$ cat src/rtl/fpu_issue_ctrl.sv
// Single-outstanding issue controller between a command/response handshake pair and a
// pipelined FPU: latches operands, pulses the request, waits with timeout, holds the response.
module fpu_issue_ctrl #(
  parameter  int EXPONENT_WIDTH = 8,
  parameter  int MANTISSA_WIDTH = 23,
  parameter  int TIMEOUT_CYCLES = 3,
  localparam int W              = EXPONENT_WIDTH + MANTISSA_WIDTH + 1
) (
  input  logic         clk,
  input  logic         rst_n,
  // upstream command
  input  logic         cmd_valid,
  output logic         cmd_ready,
  input  logic [W-1:0] cmd_a,
  input  logic [W-1:0] cmd_b,
  input  logic [2:0]   cmd_op,
  // FPU request
  output logic         fpu_valid_in,
  output logic [W-1:0] fpu_operand_a,
  output logic [W-1:0] fpu_operand_b,
  output logic [2:0]   fpu_operation,
  // FPU response
  input  logic [W-1:0] fpu_result,
  input  logic         fpu_valid_out,
  input  logic         fpu_exception,
  // downstream response
  output logic         rsp_valid,
  input  logic         rsp_ready,
  output logic [W-1:0] rsp_result,
  output logic         rsp_exception,
  output logic         rsp_timeout,
  // status
  output logic         busy,
  output logic         protocol_err,
  output logic [7:0]   timeout_cnt
);

  typedef enum logic [1:0] {
    S_IDLE  = 2'd0,
    S_ISSUE = 2'd1,
    S_WAIT  = 2'd2,
    S_RESP  = 2'd3
  } state_e;

  localparam logic [7:0] TIMEOUT_LIM = 8'(TIMEOUT_CYCLES);

  state_e       state_q;
  logic [7:0]   wait_cnt_q;
  logic         fpu_valid_in_q;
  logic [W-1:0] op_a_q;
  logic [W-1:0] op_b_q;
  logic [2:0]   op_q;
  logic         rsp_valid_q;
  logic [W-1:0] rsp_result_q;
  logic         rsp_exception_q;
  logic         rsp_timeout_q;
  logic         protocol_err_q;
  logic [7:0]   timeout_cnt_q;

  // NOTE: all state is updated with non-blocking assignments so every register
  // samples the pre-edge values of the others, regardless of statement order.
  always_ff @(posedge clk or negedge rst_n) begin
    if (!rst_n) begin
      state_q         <= S_IDLE;
      wait_cnt_q      <= 8'd0;
      fpu_valid_in_q  <= 1'b0;
      op_a_q          <= '0;
      op_b_q          <= '0;
      op_q            <= 3'd0;
      rsp_valid_q     <= 1'b0;
      rsp_result_q    <= '0;
      rsp_exception_q <= 1'b0;
      rsp_timeout_q   <= 1'b0;
      protocol_err_q  <= 1'b0;
      timeout_cnt_q   <= 8'd0;
    end else begin
      fpu_valid_in_q <= 1'b0;
      // A response outside WAIT has no owner: drop the data, remember the violation.
      if (fpu_valid_out && (state_q != S_WAIT)) begin
        protocol_err_q <= 1'b1;
      end

      case (state_q)
        S_IDLE: begin
          if (cmd_valid) begin
            op_a_q         <= cmd_a;
            op_b_q         <= cmd_b;
            op_q           <= cmd_op;
            fpu_valid_in_q <= 1'b1;
            state_q        <= S_ISSUE;
          end
        end

        S_ISSUE: begin
          wait_cnt_q <= 8'd1;
          state_q    <= S_WAIT;
        end

        S_WAIT: begin
          if (fpu_valid_out) begin
            rsp_result_q    <= fpu_result;
            rsp_exception_q <= fpu_exception;
            rsp_timeout_q   <= 1'b0;
            rsp_valid_q     <= 1'b1;
            state_q         <= S_RESP;
          end else if (wait_cnt_q == TIMEOUT_LIM) begin
            rsp_result_q    <= '0;
            rsp_exception_q <= 1'b1;
            rsp_timeout_q   <= 1'b1;
            rsp_valid_q     <= 1'b1;
            state_q         <= S_RESP;
            if (timeout_cnt_q != 8'hFF) begin
              timeout_cnt_q <= timeout_cnt_q + 8'd1;
            end
          end else begin
            wait_cnt_q <= wait_cnt_q + 8'd1;
          end
        end

        S_RESP: begin
          if (rsp_ready) begin
            rsp_valid_q <= 1'b0;
            state_q     <= S_IDLE;
          end
        end

        default: state_q <= S_IDLE;
      endcase
    end
  end

  assign cmd_ready     = (state_q == S_IDLE);
  assign busy          = (state_q != S_IDLE);
  assign fpu_valid_in  = fpu_valid_in_q;
  assign fpu_operand_a = op_a_q;
  assign fpu_operand_b = op_b_q;
  assign fpu_operation = op_q;
  assign rsp_valid     = rsp_valid_q;
  assign rsp_result    = rsp_result_q;
  assign rsp_exception = rsp_exception_q;
  assign rsp_timeout   = rsp_timeout_q;
  assign protocol_err  = protocol_err_q;
  assign timeout_cnt   = timeout_cnt_q;

endmodule

$ cat config.mk
export PLATFORM = ihp-sg13g2
export DESIGN_NAME = fpu_issue_ctrl
export DESIGN_NICKNAME = d
export VERILOG_FILES = /design/src/rtl/fpu_issue_ctrl.sv
export SDC_FILE = /design/constraint.sdc
export NUM_CORES = 1
export LEC_CHECK = 0
export CAP_MARGIN = 20
export CELL_PAD_IN_SITES_DETAIL_PLACEMENT = 1
export CELL_PAD_IN_SITES_GLOBAL_PLACEMENT = 2
export CORE_MARGIN = 20
export CORE_UTILIZATION = 25
export CTS_BUF_LIST = sg13g2_buf_2 sg13g2_buf_4 sg13g2_buf_8
export CTS_CLUSTER_SIZE = 6
export DETAILED_ROUTE_END_ITERATION = 12
export DONT_BUFFER_PORTS = 1
export GPL_ROUTABILITY_DRIVEN = 0
export HOLD_SLACK_MARGIN = 0.15
export PLACE_DENSITY = 0.65
export SLEW_MARGIN = 20
export SYNTH_ARGS = -nofsm -noshare
export SYNTH_HDL_FRONTEND = slang
export SYNTH_SLANG_ARGS = --single-unit
$ cat constraint.sdc
create_clock -name clk -period 1.1 [get_ports clk]
set_input_delay 0.055 -clock clk [delete_from_list [all_inputs] [get_ports clk]]
set_output_delay 0.055 -clock clk [all_outputs]
set_load 0.03 [all_outputs]
==> results of run 1 <==
[worst max path at each step]
stage	from	endpoint	cells past startpoint
2_1_floorplan	wait_cnt_q[1]	timeout_cnt[5]	5
3_3_place_gp	wait_cnt_q[3]	rsp_result[6]	7
3_5_place_dp	wait_cnt_q[3]	rsp_result[10]	7
4_1_cts	wait_cnt_q[1]	rsp_result[10]	7
5_1_grt	wait_cnt_q[1]	rsp_result[10]	7
6_report	wait_cnt_q[1]	rsp_result[10]	7
[stage by stage]
stage	TNS [ns]	instances	setup WS (ns)
floorplan	0	355	0.0133
global placement	-0.272	391	-0.0184
detailed placement	-0.365	391	-0.0330
CTS	-0.0479	549	-0.00977
global route	-2.50	563	-0.0918
finish	-0.184	563	-0.0152
[repair_timing]
item                                   CTS  global route
setup buffers                            2            12
endpoints found under the hold margin  240           157
setup endpoints to repair               21            42
pin swaps                                1             6
hold buffers                           101             2
gates resized for setup                  5            11
[registers in the layout, summed over array words and instances (netlist names)]
register       count
rsp_result        32
protocol_err       1
rsp_timeout        1
wait_cnt_q         8
fpu_operand_b     32
fpu_operand_a     32
state_q            2
fpu_valid_in       1
rsp_valid          1
fpu_operation      3
rsp_exception      1
timeout_cnt        8
[critical path: stages, from the launching register on]
cell      delay, ns
dfrbpq_1       0.17
nor2b_2        0.12
nand4_1        0.20
nand2b_1       0.10
nand2_2        0.10
buf_8          0.11
buf_16         0.08
a21o_1         0.11
[cell type report]
class                           count  share of cell area [%]
Clock buffer                       49                    9.32
Clock inverter                      6                   0.263
Inverter                            7                   0.322
Multi-Input combinational cell    209                    22.1
Sequential cell                   122                    48.2
Timing Repair Buffer              170                    19.8
[power by group through the flow]
| stage | logic [uW] | clock network (uW) | registers (uW) |
|---|---|---|---|
| 3_5_place_dp | 2920 | 0 | 11400 |
| 4_1_cts | 3270 | 4870 | 11400 |
| 2_1_floorplan | 1930 | 0 | 11000 |
| 6_report | 3480 | 4810 | 11300 |
| 3_3_place_gp | 2810 | 0 | 11400 |
| 5_1_grt | 3780 | 5130 | 11500 |
[metal layers]
layer	global-route usage, %	share of wire (%)
Metal3	7.71	40
Metal4	0	0.73
Metal2	14.8	60
Metal5	0	0
[logic make-up after synthesis]
kind of cell           share of synthesized area, %
XOR/XNOR                                       1.47
buffers and inverters                          2.26
AO/OA/AOI/OAI                                  5.98
flip-flops                                     67.2
multiplexers                                   14.1
AND/OR/NAND/NOR                                9.02
[Yosys cell counts]
master      n
a22oi_1     2
a221oi_1    1
nor2b_2     2
buf_4       3
nand2_2     2
mux2_1     69
and4_1      1
nor3_2      1
nor2b_1     4
buf_1       4
nand3_1    13
o21ai_1     2
nand2b_1    2
a21oi_1     5
dfrbpq_1  122
inv_1       7
and3_1      1
nor2_1     12
a21o_1     34
xor2_1      5
nor3_1      3
and2_1     34
xnor2_1     4
nand2_1     7
nor4_2      1
or2_1       1
nand4_1     2
buf_2      10
nand3b_1    1
==> results.cfg, run 1 <==
[sta]
max_freq_mhz = 897
slew_headroom_pct = 90.4
hold_violations = 58
setup_viol = 26
fin_crit_sh_pct = 101
fin_crit_ns = 1.12
grt_setup_unrepaired = yes
drv_fanout = 1
clock_skew_ns = 0.00558
max_slew.worst_pin.slew_ns = 0.241
setup_ws_ns = -0.0152
slew_violations = 0
hold_ws_ns = -0.134

[setup_path]
worst_r2r_endpoint = rsp_result[10]
r2r-start = wait_cnt_q[1]
crit_fanout = 8
start_kind = flip-flop
cp.required_ns = 1.28
r2r_cells = 7
ff2ff_setup_slack_ns = -0.02
cp-end-kind = flip-flop
path_class = flip-flop to flip-flop
worst-endpoint-arrival_ns = 1.29

[status]
violations = hold timing, fanout limit, setup timing
status = finished, violations left

[cells_and_area]
final_cell_mix = dfrbpq_1 (121), dlygate4sd3_1 (103), mux2_1 (69), buf_8 (59), buf_1 (42)
finalInstanceArea_sq_um = 12400
fin_util_pct = 35.6
finalNetCount = 664
final_common_cell = dfrbpq_1
diodes = 0
seq_area_sq_um = 5980
fill_cells = 2263
drive_gt1_share_pct = 15.6
multi_input_area_sq_um = 2740
syn2layout_area_growth_pct = 39.5

[global_routing]
grt_pass1_vias = 3666
grt_pass1_wl_mm = 30.8
antenna_found_initial = 0
grt_usage_pct = 5.43
overflow = 0
grt_max_degree = 123

[routing]
drt-initial-drc-count = 182
wl_metal2_mm = 13.1
route.metal4.wl_um = 159
vias = 3430
wl_mm = 21.9
metal3_length_mm = 8.70
first_pass_iters = 4
routed_via_density = 6.09
drc_errors = 0
ant_nets = 0
wire_per_inst_um = 38.9

[clock_tree]
clock_sinks = 122
htree_levels = 5
cts_tree = done
clkLatencyLatePin_ns = 0.30
clk_pin_slew_ns = 0.02
clockBufferDepth = 3
root_buffer = buf_8
cts_buffers = 49

[floorplanning]
pin_count = 219
nWellTaps = 0
core.rowCount = 49
die-area_sq_um = 52300
dieWidth_um = 229
core_area_sq_um = 34900
initial_utilization_pct = 25.5
die_y_um = 229

[pwr]
irDropWorstVdd_mv = 10.6
clockPowerShare_pct = 24.5
pwr-share-comb_pct = 17.8
switching_share_pct = 27.9
p_int_uw = 14100
total_power_uw = 19600
seq_power_share_pct = 57.7
p_leak_uw = 1.48
p_sw_uw = 5460
p_per_area_nw_per_um2 = 1580

[placed_design]
placed_area_sq_um = 9310
dp_hpwl_mm = 15.3
portBuffers = 0

[job]
drv_cap = 0

[yosys]
synthCells = 355
ys_types = 29
synth_top_area_share_pct = 67.2
ys_seq_area_share_pct = 67.2
synth_area_sq_um = 8890
syn_area_per_cell_sq_um = 25.1
synth.area.top_cells = dfrbpq_1 (67%), mux2_1 (14%), a21o_1 (4.9%), and2_1 (3.5%), nand3_1 (1.3%)
ys_warn_count = 1
ys_seq_elements = 122
syn_nets = 460
yosys.area.top_type = dfrbpq_1

[hold_path]
min_path_type = input pin to asynchronous set/reset pin
No activity file was read; power rests on OpenSTA's default activity.
==> run 2, diff against run 1 <==
--- a/config.mk
+++ b/config.mk
@@ -5,6 +5,7 @@
 export SDC_FILE = /design/constraint.sdc
 export NUM_CORES = 1
 export LEC_CHECK = 0
+export ABC_CLOCK_PERIOD_IN_PS = 1100
 export CAP_MARGIN = 20
 export CELL_PAD_IN_SITES_DETAIL_PLACEMENT = 1
 export CELL_PAD_IN_SITES_GLOBAL_PLACEMENT = 2
==> constraint.sdc (replaced) <==
create_clock -name clk -period 1.1 [get_ports clk]
set_input_delay 0.055 -clock clk [delete_from_list [all_inputs] [get_ports clk]]
set_output_delay 0.055 -clock clk [all_outputs]
set_load 0.02 [all_outputs]
==> run 2 against run 1 <==
The flow finishes with violations (hold timing, fanout limit). Register-to-register slack improved by 0.03 ns. Utilization barely moved. Final area barely moved. Clock skew rose by 0.0015 ns. First-iteration DRC count fell by 2.7%. Critical path depth did not move. Setup slack improved by 0.034 ns. Fmax rose by 3.2%. Worst hold slack improved by 0.0026 ns. Routed wire length rose by 1.5%. Die area did not move. Critical path type unchanged.
==> results.cfg, run 2 (synthesis gave the netlist of run 1 again) <==
[status]
status = finished, violations left
violations = hold timing, fanout limit

[routing]
first_pass_iters = 4
wl_mm = 22.3
ant_nets = 0
vias = 3381
wire_per_inst_um = 40.1
drc_errors = 0
drt-initial-drc-count = 177
routed_via_density = 6.09

[clock_tree]
root_buffer = buf_8
cts_tree = done
clkLatencyLatePin_ns = 0.30
clock_sinks = 122
clk_pin_slew_ns = 0.02
htree_levels = 5
clockBufferDepth = 3
cts_buffers = 49

[global_routing]
metal2_usage_pct = 14.1
gr-usage-metal3_pct = 8.62
grt_pass1_wl_mm = 31.7
overflow = 0
antenna_found_initial = 0
grt_usage_pct = 5.58
grt_busiest_layer = Metal2
grt_pass1_vias = 3746
grt_max_degree = 123
use_metal4_pct = 0.211

[setup_path]
start_kind = flip-flop
path_buf_inv = 2
cp-end-kind = flip-flop
path_class = flip-flop to flip-flop
r2r_cells = 7
cpMostUsedCell = buf_8
max_stage_delay_ns = 0.18
slowest_stage = dfrbpq_2
cp.required_ns = 1.28
cp_num_cells = 7
worst-endpoint-arrival_ns = 1.26
worstPathCellList = nor3_2 -> nand4_1 -> nand2b_1 -> nand2_2 -> buf_8 -> buf_8 -> a21o_1
crit_fanout = 5
critPathTopFamily = simple AND/OR/NAND/NOR gates

[sta]
clock_skew_ns = 0.00704
max_slew.worst_pin.slew_ns = 0.237
max_freq_mhz = 925
slew_violations = 0
drv_fanout = 1
slew_headroom_pct = 90.5
setup_viol = 0
hold_violations = 122
finalSetupTns_ns = 0
fin_crit_ns = 1.08
hold_ws_ns = -0.132
grt_setup_unrepaired = yes
fin_crit_sh_pct = 98.3

[floorplanning]
die-area_sq_um = 52300
dieWidth_um = 229
core.rowCount = 49
pin_count = 219
core_area_sq_um = 34900
nWellTaps = 0
die_y_um = 229
initial_utilization_pct = 25.5

[pwr]
p_per_area_nw_per_um2 = 1530
clockPowerShare_pct = 25.3
p_leak_uw = 1.48
p_int_uw = 14200
irDropWorstVdd_mv = 13.8
seq_power_share_pct = 56.3
switching_share_pct = 25.3
p_sw_uw = 4810
pwr-share-comb_pct = 18.4

[cells_and_area]
drive_gt1_share_pct = 16.9
final_common_cell = dfrbpq_1
syn2layout_area_growth_pct = 39.5
final_cell_mix = dfrbpq_1 (120), dlygate4sd3_1 (103), mux2_1 (69), buf_8 (60)
finalNetCount = 656
diodes = 0

[placed_design]
dp_hpwl_mm = 16.0
portBuffers = 0

[job]
drv_cap = 0

[hold_path]
min_path_type = input pin to asynchronous set/reset pin
run 2: cell types whose count changed in the layout (fill, tap and decap cells not counted), sizes merged:
cell  before  now
buf      116  108
run 2: cell type report:
type | instances | area (sq um)
Fill cell | 2239 | 22400
Clock buffer | 49 | 1160
Multi-Input combinational cell | 209 | 2750
Inverter | 7 | 38.1
Sequential cell | 122 | 5980
Clock inverter | 6 | 32.7
Timing Repair Buffer | 162 | 2450
run 2: what timing repair did:
| action | CTS | global route |
|---|---|---|
| setup buffers | 1 | 5 |
| endpoints found under the setup margin | 57 | 56 |
| endpoints found under the hold margin | 244 | 126 |
| pin swaps | 2 | 8 |
| hold buffers | 101 | 2 |
| gates resized for setup | 4 | 31 |
| gates cloned | 0 | 0 |
run 2: metal layers:
layer	vias up	routed length [um]
Metal5	-	0
Metal2	1639	12600
Metal4	0	209
Metal1	1719	-
Metal3	23	9430
run 2: worst paths after layout:
check	end	start	slack, ns
max	rsp_result[11]	wait_cnt_q[5]	0.02
max in group asynchronous	fpu_operand_a[19]	rst_n	1.12
min reg2reg	rsp_exception	rsp_exception	0.35
min in group clk	rsp_exception	fpu_exception	0.24
min	timeout_cnt[0]	rst_n	-0.13
max reg2reg	rsp_result[11]	wait_cnt_q[5]	0.02
run 2: per-stage QoR:
| step | setup slack [ns] | util (%) | area [sq um] | std cells | power, uW |
|---|---|---|---|---|---|
| 4_1_cts | 0.00367 | 34.7 | 12100 | 548 | 18700 |
| 2_1_floorplan | 0.0160 | - | 8890 | 355 | 12200 |
| 3_5_place_dp | -0.156 | 26.5 | 9250 | 391 | 13500 |
| 3_3_place_gp | -0.127 | 26.5 | 9250 | 391 | 13500 |
| 6_report | 0.0191 | 35.6 | 12400 | 555 | 19000 |
| 5_1_grt | -0.0629 | 35.6 | 12400 | 555 | 19800 |
run 2: power by group through the flow:
stage	registers, uW	clock network (uW)	logic, uW
6_report	10700	4800	3500
2_1_floorplan	10300	0	1910
3_5_place_dp	10800	0	2780
4_1_cts	10800	4900	3010
3_3_place_gp	10800	0	2670
5_1_grt	10900	5170	3780
